### src/rtl/btb_pkg.sv
// Shared types and PLRU helpers for the 4-way branch target buffer.
package btb_pkg;

  localparam int unsigned IDX_W = 3;
  localparam int unsigned TAG_W = 32 - IDX_W - 2;
  localparam int unsigned SETS  = 1 << IDX_W;
  localparam int unsigned WAYS  = 4;

  typedef struct packed {
    logic             valid;
    logic [TAG_W-1:0] tag;
    logic [31:0]      target;
  } btb_entry_t;

  // plru[2] root (0 -> ways 2/3), plru[1] picks in 0/1, plru[0] picks in 2/3 (0 -> way3)
  function automatic logic [1:0] plru_victim(input logic [2:0] plru);
    if (!plru[2]) return plru[0] ? 2'd2 : 2'd3;
    else          return plru[1] ? 2'd1 : 2'd0;
  endfunction

  function automatic logic [2:0] plru_update(input logic [2:0] plru, input logic [1:0] way);
    logic [2:0] nxt;
    nxt = plru;
    unique case (way)
      2'd0: begin nxt[2] = 1'b0; nxt[1] = 1'b1; end
      2'd1: begin nxt[2] = 1'b0; nxt[1] = 1'b0; end
      2'd2: begin nxt[2] = 1'b1; nxt[0] = 1'b0; end
      default: begin nxt[2] = 1'b1; nxt[0] = 1'b1; end
    endcase
    return nxt;
  endfunction

endpackage

### src/rtl/btb_plru.sv
// Per-set tree pseudo-LRU state: victim lookup for the write set and update on write.
module btb_plru
  import btb_pkg::*;
(
  input  logic             clk_i,
  input  logic             rst_i,
  input  logic [IDX_W-1:0] set_i,
  input  logic             upd_en_i,
  input  logic [1:0]       upd_way_i,
  output logic [1:0]       victim_o
);

  logic [2:0] plru_q [SETS];

  assign victim_o = plru_victim(plru_q[set_i]);

  always_ff @(posedge clk_i or posedge rst_i) begin
    if (rst_i) begin
      for (int s = 0; s < int'(SETS); s++) plru_q[s] <= 3'b000;
    end else if (upd_en_i) begin
      plru_q[set_i] <= plru_update(plru_q[set_i], upd_way_i);
    end
  end

endmodule

### src/rtl/branch_target_buffer.sv
// 8-set, 4-way BTB with combinational lookup and clocked install/update.
// Optional same-cycle write-to-read forwarding under `define BTB_BYPASS_EN.
module branch_target_buffer
  import btb_pkg::*;
(
  input  logic        clk,
  input  logic        rst,
  input  logic [31:0] r_pc,
  output logic [31:0] target_out,
  output logic        btb_hit,
  input  logic [31:0] w_pc,
  input  logic        load,
  input  logic [31:0] target_in
);

  btb_entry_t mem_q [SETS][WAYS];

  logic [IDX_W-1:0] r_set, w_set;
  logic [TAG_W-1:0] r_tag, w_tag;
  logic             rd_hit;
  logic [31:0]      rd_target;
  logic             w_match;
  logic [1:0]       w_match_way;
  logic [1:0]       victim;
  logic [1:0]       wr_way;
  logic             unused_pc;

  assign r_set     = r_pc[IDX_W+1:2];
  assign r_tag     = r_pc[31:IDX_W+2];
  assign w_set     = w_pc[IDX_W+1:2];
  assign w_tag     = w_pc[31:IDX_W+2];
  assign unused_pc = ^{r_pc[1:0], w_pc[1:0]};

  always_comb begin
    rd_hit    = 1'b0;
    rd_target = '0;
    for (int w = 0; w < int'(WAYS); w++) begin
      if (mem_q[r_set][w].valid && mem_q[r_set][w].tag == r_tag) begin
        rd_hit    = 1'b1;
        rd_target = mem_q[r_set][w].target;
      end
    end
  end

  always_comb begin
    w_match     = 1'b0;
    w_match_way = 2'd0;
    for (int w = 0; w < int'(WAYS); w++) begin
      if (mem_q[w_set][w].valid && mem_q[w_set][w].tag == w_tag) begin
        w_match     = 1'b1;
        w_match_way = 2'(w);
      end
    end
  end

  // Existing entry is updated in place; otherwise the PLRU victim is replaced.
  assign wr_way = w_match ? w_match_way : victim;

  btb_plru u_plru (
    .clk_i     (clk),
    .rst_i     (rst),
    .set_i     (w_set),
    .upd_en_i  (load),
    .upd_way_i (wr_way),
    .victim_o  (victim)
  );

  always_ff @(posedge clk or posedge rst) begin
    if (rst) begin
      for (int s = 0; s < int'(SETS); s++) begin
        for (int w = 0; w < int'(WAYS); w++) mem_q[s][w] <= '0;
      end
    end else if (load) begin
      mem_q[w_set][wr_way] <= '{valid: 1'b1, tag: w_tag, target: target_in};
    end
  end

`ifdef BTB_BYPASS_EN
  always_comb begin
    if (load && (w_pc == r_pc)) begin
      btb_hit    = 1'b1;
      target_out = target_in;
    end else begin
      btb_hit    = rd_hit;
      target_out = rd_target;
    end
  end
`else
  assign btb_hit    = rd_hit;
  assign target_out = rd_target;
`endif

endmodule

### config.mk
export PLATFORM = asap7
export DESIGN_NAME = branch_target_buffer
export DESIGN_NICKNAME = d
export VERILOG_FILES = /design/src/rtl/btb_pkg.sv /design/src/rtl/btb_plru.sv /design/src/rtl/branch_target_buffer.sv
export SDC_FILE = /design/constraint.sdc
export NUM_CORES = 2
export LEC_CHECK = 0
export BUFFER_PORTS_ARGS = -buffer_cell BUFx2_ASAP7_75t_R
export CELL_PAD_IN_SITES_DETAIL_PLACEMENT = 0
export CELL_PAD_IN_SITES_GLOBAL_PLACEMENT = 1
export CORE_ASPECT_RATIO = 0.9
export CORE_UTILIZATION = 47
export CORNER = WC
export CTS_CLUSTER_DIAMETER = 30
export DETAILED_ROUTE_END_ITERATION = 10
export PLACE_DENSITY = 0.78
export SYNTH_ARGS = -nofsm -noshare
export SYNTH_HDL_FRONTEND = slang
export SYNTH_HIERARCHICAL = 1
export SYNTH_MINIMUM_KEEP_SIZE = 0
export SYNTH_SLANG_ARGS = --single-unit
export TNS_END_PERCENT = 100
### constraint.sdc
# times in ps, capacitances in fF
create_clock -name clk -period 10960 [get_ports clk]
set_input_delay 1644 -clock clk [delete_from_list [all_inputs] [get_ports clk]]
set_output_delay 1644 -clock clk [all_outputs]
set_load 1 [all_outputs]
### asap7_excerpts/config.mk
# Excerpt of asap7/config.mk
# A value set with ?= is a default, which the design's own settings replace.
export DONT_USE_CELLS          = *x1p*_ASAP7* *xp*_ASAP7*
export DONT_USE_CELLS          += SDF* ICG*
export IO_PLACER_H             ?= M4
export IO_PLACER_V             ?= M5
export MIN_ROUTING_LAYER       ?= M2
export MIN_CLK_ROUTING_LAYER   ?= M4
export MAX_ROUTING_LAYER       ?= M7
### asap7_excerpts/tech.lef
# Excerpt of asap7/lef/asap7_tech_1x_201209.lef
LAYER M1
  TYPE ROUTING ;
  DIRECTION VERTICAL ;
  PITCH 0.036 ;
  WIDTH 0.018 ;
END M1
LAYER M2
  TYPE ROUTING ;
  DIRECTION HORIZONTAL ;
  WIDTH 0.018 ;
  PITCH 0.045 0.036 ;
END M2
LAYER M3
  TYPE ROUTING ;
  DIRECTION VERTICAL ;
  PITCH 0.036 ;
  WIDTH 0.018 ;
END M3
LAYER M4
  TYPE ROUTING ;
  DIRECTION HORIZONTAL ;
  PITCH 0.048 ;
  WIDTH 0.024 ;
END M4
LAYER M5
  TYPE ROUTING ;
  DIRECTION VERTICAL ;
  PITCH 0.048 ;
  WIDTH 0.024 ;
END M5
LAYER M6
  TYPE ROUTING ;
  DIRECTION HORIZONTAL ;
  PITCH 0.064 ;
  WIDTH 0.032 ;
END M6
LAYER M7
  TYPE ROUTING ;
  DIRECTION VERTICAL ;
  PITCH 0.064 ;
  WIDTH 0.032 ;
  TYPE ROUTING ;
  DIRECTION VERTICAL ;
END M7
# Excerpt of asap7/lef/asap7sc7p5t_28_R_1x_220121a.lef
SITE asap7sc7p5t
  CLASS CORE ;
  SIZE 0.054 BY 0.270 ;
END asap7sc7p5t
### asap7_excerpts/setRC.tcl
# Excerpt of asap7/setRC.tcl
# kohm/um and fF/um, for estimates until the routed wires are extracted.
set_layer_rc -layer M2 -resistance 4.62311E-02 -capacitance 1.84542E-01
set_layer_rc -layer M3 -resistance 3.63251E-02 -capacitance 1.53955E-01
set_layer_rc -layer M4 -resistance 2.03083E-02 -capacitance 1.89434E-01
set_layer_rc -layer M5 -resistance 1.93005E-02 -capacitance 1.71593E-01
set_layer_rc -layer M6 -resistance 1.18619E-02 -capacitance 1.76146E-01
set_layer_rc -layer M7 -resistance 1.25311E-02 -capacitance 1.47030E-01
set_wire_rc -signal -resistance 3.23151E-02 -capacitance 1.73323E-01
set_wire_rc -clock -resistance 5.13971E-02 -capacitance 1.44549E-01
### asap7_excerpts/cells.lib
/* An excerpt, not the whole library; the values are those that the flow read. It holds, for a
   selection of cell families, the type with the most total area after synthesis. Some cells of the
   worst setup path after synthesis are included. Some of that path's arcs have their delay table,
   with only the index points near the path's slews and loads. Of an arc's conditions, only those
   that set its delay on the path are kept. All files have the units and conditions of the first.
   Everything else is left out. */
/* asap7/lib/NLDM/asap7sc7p5t_AO_RVT_SS_nldm_211120.lib.gz */
library (asap7sc7p5t_AO_RVT_SS_nldm_211120) {
  delay_model : table_lookup;
  capacitive_load_unit (1,ff);
  leakage_power_unit : "1pW";
  time_unit : "1ps";
  voltage_unit : "1V";
  nom_temperature : 100;
  nom_voltage : 0.63;
  operating_conditions (PVT_0P63V_100C) {
    process : 1;
    temperature : 100;
    voltage : 0.63;
  }
  lu_table_template (delay_template_7x7_x1) {
    variable_1 : input_net_transition;
    variable_2 : total_output_net_capacitance;
  }
  cell (AO32x1_ASAP7_75t_R) {
    area : 0.11664;
    pin (Y) {
      direction : output;
      function : "(A1 * A2 * A3) + (B1 * B2)";
      timing () {
        related_pin : "A3";
        timing_sense : positive_unate;
        timing_type : combinational;
        when : "(A1 * A2 * B1 * !B2)";
        cell_fall (delay_template_7x7_x1) {
          index_1 ("5, 10, 20, 40");
          index_2 ("0.72, 1.44");
          values ( \
            "44.4939, 49.8004", \
            "45.9461, 51.251", \
            "48.4796, 53.771", \
            "53.504, 58.8017" \
          );
        }
      }
    }
    pin (A1) {
      direction : input;
      capacitance : 0.466978;
    }
    pin (A2) {
      direction : input;
      capacitance : 0.382854;
    }
    pin (A3) {
      direction : input;
      capacitance : 0.431154;
    }
    pin (B1) {
      direction : input;
      capacitance : 0.415392;
    }
    pin (B2) {
      direction : input;
      capacitance : 0.373094;
    }
  }
}
/* asap7/lib/NLDM/asap7sc7p5t_INVBUF_RVT_SS_nldm_220122.lib.gz */
library (asap7sc7p5t_INVBUF_RVT_SS_nldm_211120) {
  lu_table_template (delay_template_7x7_x1) {
    variable_1 : input_net_transition;
    variable_2 : total_output_net_capacitance;
  }
  cell (BUFx2_ASAP7_75t_R) {
    area : 0.0729;
    leakage_power () {
      value : 1885.9;
    }
    pin (Y) {
      direction : output;
      function : "A";
    }
    pin (A) {
      direction : input;
      capacitance : 0.5065;
    }
  }
  cell (BUFx3_ASAP7_75t_R) {
    area : 0.08748;
    pin (Y) {
      direction : output;
      function : "A";
      timing () {
        related_pin : "A";
        timing_sense : positive_unate;
        timing_type : combinational;
        cell_rise (delay_template_7x7_x1) {
          index_1 ("20, 40, 80, 160");
          index_2 ("5.76, 11.52");
          values ( \
            "37.5719, 50.2205", \
            "44.2903, 56.9299", \
            "54.324, 67.0602", \
            "68.4197, 81.1013" \
          );
        }
      }
    }
    pin (A) {
      direction : input;
      capacitance : 0.587707;
    }
  }
}
/* asap7/lib/NLDM/asap7sc7p5t_OA_RVT_SS_nldm_211120.lib.gz */
library (asap7sc7p5t_OA_RVT_SS_nldm_211120) {
  lu_table_template (delay_template_7x7_x1) {
    variable_1 : input_net_transition;
    variable_2 : total_output_net_capacitance;
  }
  cell (OA211x2_ASAP7_75t_R) {
    area : 0.11664;
    leakage_power () {
      value : 2244.72;
    }
    pin (Y) {
      direction : output;
      function : "(A1 * B * C) + (A2 * B * C)";
      timing () {
        related_pin : "B";
        timing_sense : positive_unate;
        timing_type : combinational;
        when : "(A1 * A2 * C)";
        cell_fall (delay_template_7x7_x1) {
          index_1 ("20, 40, 80");
          index_2 ("1.44, 2.88");
          values ( \
            "57.5715, 63.7942", \
            "64.5959, 70.8144", \
            "79.7972, 85.8514" \
          );
        }
      }
    }
    pin (A1) {
      direction : input;
      capacitance : 0.452518;
    }
    pin (A2) {
      direction : input;
      capacitance : 0.481403;
    }
    pin (B) {
      direction : input;
      capacitance : 0.364942;
    }
    pin (C) {
      direction : input;
      capacitance : 0.375156;
    }
  }
}
/* asap7/lib/NLDM/asap7sc7p5t_SEQ_RVT_SS_nldm_220123.lib */
library (asap7sc7p5t_SEQ_RVT_SS_nldm_220123) {
  cell (DFFASRHQNx1_ASAP7_75t_R) {
    area : 0.37908;
    leakage_power () {
      value : 4004.39;
    }
    pin (QN) {
      direction : output;
      function : "IQN";
    }
    pin (CLK) {
      direction : input;
      capacitance : 0.433982;
    }
    pin (D) {
      direction : input;
      capacitance : 0.527811;
    }
    pin (RESETN) {
      direction : input;
      capacitance : 0.704025;
    }
    pin (SETN) {
      direction : input;
      capacitance : 1.02641;
    }
    ff (IQN,IQNN) {
      clear : "!SETN";
      clocked_on : "CLK";
      next_state : "!D";
      preset : "!RESETN";
    }
  }
}
/* asap7/lib/NLDM/asap7sc7p5t_SIMPLE_RVT_SS_nldm_211120.lib.gz */
library (asap7sc7p5t_SIMPLE_RVT_SS_nldm_211120) {
  lu_table_template (delay_template_7x7_x1) {
    variable_1 : input_net_transition;
    variable_2 : total_output_net_capacitance;
  }
  cell (NAND2x1_ASAP7_75t_R) {
    area : 0.08748;
    pin (Y) {
      direction : output;
      function : "(!A) + (!B)";
      timing () {
        related_pin : "B";
        timing_sense : negative_unate;
        timing_type : combinational;
        cell_fall (delay_template_7x7_x1) {
          index_1 ("40, 80");
          index_2 ("0.72, 1.44");
          values ( \
            "17.6222, 22.6604", \
            "22.5577, 29.4689" \
          );
        }
      }
    }
    pin (A) {
      direction : input;
      capacitance : 0.924899;
    }
    pin (B) {
      direction : input;
      capacitance : 0.924444;
    }
  }
  cell (OR3x1_ASAP7_75t_R) {
    area : 0.08748;
    pin (Y) {
      direction : output;
      function : "(A) + (B) + (C)";
      timing () {
        related_pin : "B";
        timing_sense : positive_unate;
        timing_type : combinational;
        cell_fall (delay_template_7x7_x1) {
          index_1 ("10, 20, 40");
          index_2 ("0.72, 1.44");
          values ( \
            "43.5176, 49.032", \
            "45.6194, 51.1394", \
            "49.9718, 55.5064" \
          );
        }
      }
    }
    pin (A) {
      direction : input;
      capacitance : 0.549179;
    }
    pin (B) {
      direction : input;
      capacitance : 0.510903;
    }
    pin (C) {
      direction : input;
      capacitance : 0.511424;
    }
  }
}
Word level (Yosys, flattened, before mapping). Cells that the tools add are included. W data, S select, Z words.

Shift operators: 0. Multipliers: 0. Add/sub/neg operators: 0. Bitwise gates (word level): 3. Equal/unequal tests: 10. Order comparisons: 5. Reductions and logical operators: 12. Divide/modulo/power cells: 0. Mux-type cells: 42.

Operators by type and width (count): $bwmux W1920 (1); $bmux W240 S3 (2); $mux W240 (5); $demux W240 S3 (1); $eq A27 B27 Y1 (8); $mux W32 (4); $demux W60 S2 (1); $mux W60 (1); $bwmux W24 (1); $mux W1 (15); $logic_and A1 B1 Y1 (10); $bmux W3 S3 (1); $demux W3 S3 (1); $mux W3 (3); $ge A4 B4 Y1 const B (2); $mux W2 (4); $not A3 Y4 (2); $lt A4 B1 Y1 const B (1); $pmux W1 S2 (2); $ge A3 B3 Y1 const B (1); $lt A3 B1 Y1 const B (1); $not A2 Y3 (1); $eq A2 B1 Y1 const B (1); $eq A2 B2 Y1 const B (1); 2 further kinds (2).

Word-level logic and storage cells: 176. Bits in writable memories: 0. Memories kept: 0. Bits in latches: 0. Bits in registers: 1944. Bits of input ports: 99. Output and inout bits: 33. ROM bits: 0.

Logic depth before layout (Yosys ltp).
Depth in word-level cells: 19. Depth in mapped cells: 21. Mapped depth without buffers: 13.

Cells and area by module. Netlist, hierarchy kept.

Modules (own cells, without submodules): branch_target_buffer (sequential area each 727.834 sq um, cells an instance 16890, instances 1, area each 2147.211 sq um); btb_plru (sequential area each 9.098 sq um, cells an instance 140, instances 1, area each 20.033 sq um).

Worst setup path before layout. OpenSTA, ideal clock, no wires.

Path type: input to output. Start point: input r_pc[3]. End point: output target_out[30]. Data required time: 9316.0 ps. Cell stages on the path: 15. Slack: 6948.1 ps. Arrival: 2367.9 ps. Buffers on the path: 10. Path through: BUFx2 BUFx2 BUFx2 BUFx2 BUFx2 BUFx2 BUFx3 BUFx2 BUFx2 NAND2x1 OA211x2 OR3x1 AO21x1 AO32x1 BUFx2.

Longest elaborated chain between the ends: 10. Elaborated cells on any way between the ends: 16. Classes of those cells: eq/ne: 4; mux: 7; bitwise: 1; reduce/logical: 4.

RTL lines: from (decl) (line branch_target_buffer.sv:8) `input logic [31:0] r_pc,`; $not A3 Y4 (not written as such) (*) (line branch_target_buffer.sv:38, branch_target_buffer.sv:40); $bmux W240 S3 (*) (line branch_target_buffer.sv:38, branch_target_buffer.sv:40); $mux W240 (not written as such) (*) (2 in a row) (line branch_target_buffer.sv:40) `rd_target = mem_q[r_set][w].target;`; $eq A27 B27 Y1 (line branch_target_buffer.sv:38) `if (mem_q[r_set][w].valid && mem_q[r_set][w].tag == r_tag) begin`; $logic_and A1 B1 Y1 (line branch_target_buffer.sv:38); $mux W32 (3 in a row) (line branch_target_buffer.sv:38); $mux W32 (*) (line branch_target_buffer.sv:38); to (decl) (line branch_target_buffer.sv:9) `output logic [31:0] target_out,`.

Every way passes the cells marked *; elsewhere a longest branch is shown, timed or not. The select of a mux whose other input is x is not followed.

Final worst setup path.
Start point: input r_pc[3]. End point: output target_out[19].

Same word-level chain as after synthesis.

The excerpt's cells in the synthesized netlist.
Cells by type: DFFASRHQNx1 (count 1944, area of all instances 736.932 sq um); OA211x2 (count 1868, area of all instances 217.884 sq um); BUFx2 (count 2316, area of all instances 168.836 sq um); NAND2x1 (count 1815, area of all instances 158.776 sq um); OR3x1 (count 488, area of all instances 42.690 sq um); BUFx3 (count 147, area of all instances 12.860 sq um); AO32x1 (count 31, area of all instances 3.616 sq um); types not in the excerpt (43) (count 8421, area of all instances 825.651 sq um); total (count 17030, area of all instances 2167.244 sq um).

Worst setup path after synthesis, arc by arc. OpenSTA, ideal clock, no wires.

Path type: input to output. Arrival at the input port: 1644.0 ps.

Arc by arc: BUFx2 (pins A -> Y, edges rise -> rise, slew at the input 0.0 ps, load capacitance 4.63 fF, cell delay 33.7 ps, output arrival 1677.7 ps); BUFx2 (pins A -> Y, edges rise -> rise, slew at the input 38.5 ps, load capacitance 7.43 fF, cell delay 56.6 ps, output arrival 1734.3 ps); BUFx2 (pins A -> Y, edges rise -> rise, slew at the input 58.1 ps, load capacitance 7.59 fF, cell delay 62.3 ps, output arrival 1796.6 ps); BUFx2 (pins A -> Y, edges rise -> rise, slew at the input 59.6 ps, load capacitance 6.47 fF, cell delay 59.1 ps, output arrival 1855.7 ps); BUFx2 (pins A -> Y, edges rise -> rise, slew at the input 51.9 ps, load capacitance 7.04 fF, cell delay 58.9 ps, output arrival 1914.7 ps); BUFx2 (pins A -> Y, edges rise -> rise, slew at the input 55.7 ps, load capacitance 5.05 fF, cell delay 53.4 ps, output arrival 1968.1 ps); BUFx3 (pins A -> Y, edges rise -> rise, slew at the input 42.1 ps, load capacitance 8.83 fF, cell delay 51.6 ps, output arrival 2019.6 ps); BUFx2 (pins A -> Y, edges rise -> rise, slew at the input 48.0 ps, load capacitance 7.15 fF, cell delay 58.3 ps, output arrival 2077.9 ps); BUFx2 (pins A -> Y, edges rise -> rise, slew at the input 56.4 ps, load capacitance 9.24 fF, cell delay 67.3 ps, output arrival 2145.1 ps); NAND2x1 (pins B -> Y, edges rise -> fall, slew at the input 71.1 ps, load capacitance 0.36 fF, cell delay 18.2 ps, output arrival 2163.3 ps); OA211x2 (pins B -> Y, edges fall -> fall, slew at the input 21.1 ps, load capacitance 0.51 fF, cell delay 53.9 ps, output arrival 2217.3 ps); OR3x1 (pins B -> Y, edges fall -> fall, slew at the input 19.7 ps, load capacitance 0.51 fF, cell delay 43.9 ps, output arrival 2261.2 ps); AO21x1 (pins A1 -> Y, edges fall -> fall, slew at the input 17.3 ps, load capacitance 0.43 fF, cell delay 31.3 ps, output arrival 2292.5 ps); AO32x1 (pins A3 -> Y, edges fall -> fall, slew at the input 12.8 ps, load capacitance 0.51 fF, cell delay 45.1 ps, output arrival 2337.6 ps); BUFx2 (pins A -> Y, edges fall -> fall, slew at the input 16.6 ps, load capacitance 1.00 fF, cell delay 30.3 ps, output arrival 2367.9 ps).

Arrival: 2367.9 ps. Data required time: 9316.0 ps. Slack: 6948.1 ps.

==> flow_summary.json <==
{
  "status": "finished clean",
  "numCtsBuffers": 121,
  "cts_tree": "built",
  "core_area_um2": 4598,
  "num_vias": 183600,
  "ir_worst_vdd_v": 0.0001750,
  "yosys_warnings": 33,
  "slowest_stage": "BUFx5",
  "drtIter0Drc": 6038,
  "start_kind": "input port",
  "finalCritPeriodShare_pct": 43.30,
  "p_sw_share_pct": 33.97,
  "final-setup-viol-count": 0,
  "r2r_cells": 14,
  "wl_m2_mm": 23.22,
  "postSynthCellCount": 17030,
  "end_kind": "primary output",
  "die_h_um": 66.42,
  "routed_wl_mm": 73.78,
  "crit_family": "buffers and inverters",
  "area_growth_pct": 1.875,
  "dr_wl_m3_mm": 34.15,
  "m4_length_mm": 14.03,
  "p_per_area_nw_per_um2": 296.2,
  "synth-async-reset-ratio_pct": 100.0,
  "p_comb_share_pct": 39.1,
  "grt_max_degree": 120,
  "grt_pass1_vias": 148600,
  "r2r-end": "mem_q[64]$_DFFE_PP0P_",
  "drive_gt1_share_pct": 28.98,
  "diodes": 0,
  "start_util_pct": 47.14,
  "cp.required_ps": 9316,
  "avgSynthCellArea_um2": 0.1273,
  "p_int_mw": 0.4095,
  "stdcell_area_um2": 2208,
  "power_frac_seq_pct": 35.7,
  "regToRegStartpoint": "mem_q[53]$_DFFE_PP0P_",
  "finish.net_count": 17290,
  "drt-vias-per-instance": 10.20,
  "grt_util_all_layers_pct": 17.17,
  "place_congestion": 0.6567,
  "holdPathEnd": "u_plru/plru_q[5]$_DFFE_PP0P_",
  "power_switching_mw": 0.2222,
  "port_buffers": 127,
  "max_stage_delay_ps": 159,
  "post-route-min-period_ps": 4745,
  "synth_seq_cells": 1944,
  "worstSetupPathType": "input port to primary output",
  "crit_chain": "BUFx8 > BUFx5 > BUFx3 > BUFx5 > NAND2x1 > OA211x2 > OR3x1 > OA21x2 > XNOR2x2 > OR5x1 > OR5x1 > NOR3x1 > NOR3x1 > BUFx2 > BUFx2 > AO221x1 > BUFx2",
  "hold_violations": 0,
  "synth_top_flop_cell": "DFFASRHQNx1",
  "worstPathMaxFanout": 78,
  "rows": 238,
  "dpl_worst_slack_ps": 6239,
  "worstMarginPinSlew_ps": 317.7,
  "fin_ws_ps": 6215,
  "grt_overflow": 0,
  "clockRootBuffer": "BUFx16f",
  "grt_pass1_wl_mm": 102.1,
  "critPathMostFrequentCell": "BUFx2",
  "finalPower_mw": 0.6540,
  "worstSkewPairLatency_ps": 192,
  "max-slew-margin-rel_pct": 0.7223,
  "slew_viol_final": 0,
  "ys_types": 50,
  "cts_hold_buf": 0,
  "antenna_left": 0,
  "numClockSinks": 1944,
  "first_pass_iters": 5,
  "drc": 0,
  "place_hpwl_mm": 43.89,
  "worstHoldStart": "u_plru/plru_q[5]$_DFFE_PP0P_",
  "critPathArrivalTime_ps": 3101,
  "reg2reg_setup_slack_ps": 9518,
  "dieArea_um2": 4887,
  "clock.fmax_ghz": 0.2107,
  "cts_resized": 0,
  "synth-seq-area-share_pct": 34.00,
  "clock_path_buffers": 4,
  "setup_tns_ps": 0,
  "routedWlPerCell_um": 4.097,
  "die_x_um": 73.58,
  "top_level_ports": 132,
  "maxCapViolCount": 0,
  "placed_cell_area_um2": 2142,
  "path_clk_slew_ps": 22,
  "htreeDepth": 3,
  "whs_path_depth": 2,
  "clockPowerShare_pct": 25.2,
  "rsz0062_at_grt": "false",
  "netlist_area_um2": 2167,
  "p_leak_nw": 22400,
  "cts_setup_buffers": 0,
  "cp_num_buf_inv": 7,
  "clock-skew-final_ps": 28.13,
  "worstHoldPathType": "register to register"
}
-- routing by layer --
metal  track usage (%)  part of all wire, %  vias up
M1                   -                    -    59120
M7             0.07966                0.066        -
M2               40.38                   31   104000
M6              0.1530                 0.19       12
M3               33.34                   46    18990
M5               3.127                  3.0       95
M4               7.561                   19     1436
-- cell families (layout without fill, tap and decap cells) --
logic type,count (synthesis),in the layout,share of synthesized area [%]
other cells,2,1944,0.004036
simple gates,5030,5030,21.89
flops,1944,1944,34.00
buf+inv,4053,2372,11.78
xor+xnor,97,97,0.7178
compound gates,5904,5904,31.61
-- layout by cell type, fill, tap and decap left out, types with 26 or more instances in the layout --
cell type       n
BUFx6f         34
AND4x1         61
AND2x2        177
XNOR2x2        93
BUFx5         184
AOI211x1      355
OAI21x1       140
BUFx3         123
OA211x2      1868
AO31x2         37
BUFx24        113
AOI21x1       411
AO33x2         26
TIEHIx1      1944
OA22x2        146
NOR2x1        423
AO32x1         30
AO221x1        66
OR5x1         389
OR2x2         127
NAND2x1      1815
AO22x1        346
OR4x1        1130
AND3x1        330
AO21x1        747
OA21x2       1626
OR3x1         488
DFFASRHQNx1  1944
INVx1        1542
NOR3x1         47
BUFx2         268
-- sequential cells by signal, indices dropped and copies added, names as in the netlist --
| name | flops |
|---|---|
| mem_q | 1920 |
| u_plru/plru_q | 24 |
-- tightest hold or removal path: cells and delay by family (launching register included) --
kind            cells  cell delay, ps
flops               1              87
compound gates      1              24
simple gates        1              17
-- synthesized netlist by cell type, types with 330 or more instances --
master          n  area (um2)
AND3x1        330       28.87
AO21x1        749       65.52
AO22x1        347       45.53
AOI211x1      355       62.11
AOI21x1       411       47.94
BUFx2        2316       168.8
DFFASRHQNx1  1944       736.9
INVx1        1548       67.71
NAND2x1      1815       158.8
NOR2x1        424       37.09
OA211x2      1868       217.9
OA21x2       1626       165.9
OR3x1         488       42.69
OR4x1        1130       115.3
OR5x1         391       45.61
-- metrics by stage --
stage,util (%),instances,hold slack (ps)
after floorplan,-,18970,98.61
after global placement,46.60,17780,102.9
after detailed placement,46.60,17780,102.7
after CTS,48.01,18010,102.7
after global routing,48.02,18010,106.9
final,48.02,18010,103.7
-- area by class of cell --
class | instances | area [um2]
Clock buffer | 170 | 59.37
Clock inverter | 53 | 5.438
Fill cell | 24130 | 2390
Inverter | 1551 | 68.28
Multi-Input combinational cell | 11030 | 1175
Sequential cell | 1944 | 736.9
Tap cell | 716 | 20.88
Tie cell | 1944 | 85.03
Timing Repair Buffer | 598 | 56.85
-- how the worst max path moves through the flow --
| stage | from | end | slack, ps | cells past startpoint |
|---|---|---|---|---|
| after detailed placement | r_pc[3] | target_out[15] | 6239 | 17 |
| after floorplan | rst | mem_q[0]$_DFFE_PP0P_ | 4566 | 1 |
| after CTS | r_pc[3] | target_out[15] | 6239 | 17 |
| after global placement | r_pc[3] | target_out[15] | 6248 | 17 |
| final | r_pc[3] | target_out[19] | 6215 | 17 |
| after global routing | r_pc[3] | target_out[15] | 6163 | 17 |
-- power by group through the flow --
stage / Clock (mW) / Combinational [mW] / Sequential, mW
6_report: 0.165 / 0.256 / 0.233
5_1_grt: 0.170 / 0.263 / 0.236
4_1_cts: 0.164 / 0.250 / 0.233
3_5_place_dp: 0 / 0.249 / 0.236
3_3_place_gp: 0 / 0.248 / 0.235
2_1_floorplan: 0 / 0.225 / 0.239
Power figures use the tool's default switching activity.
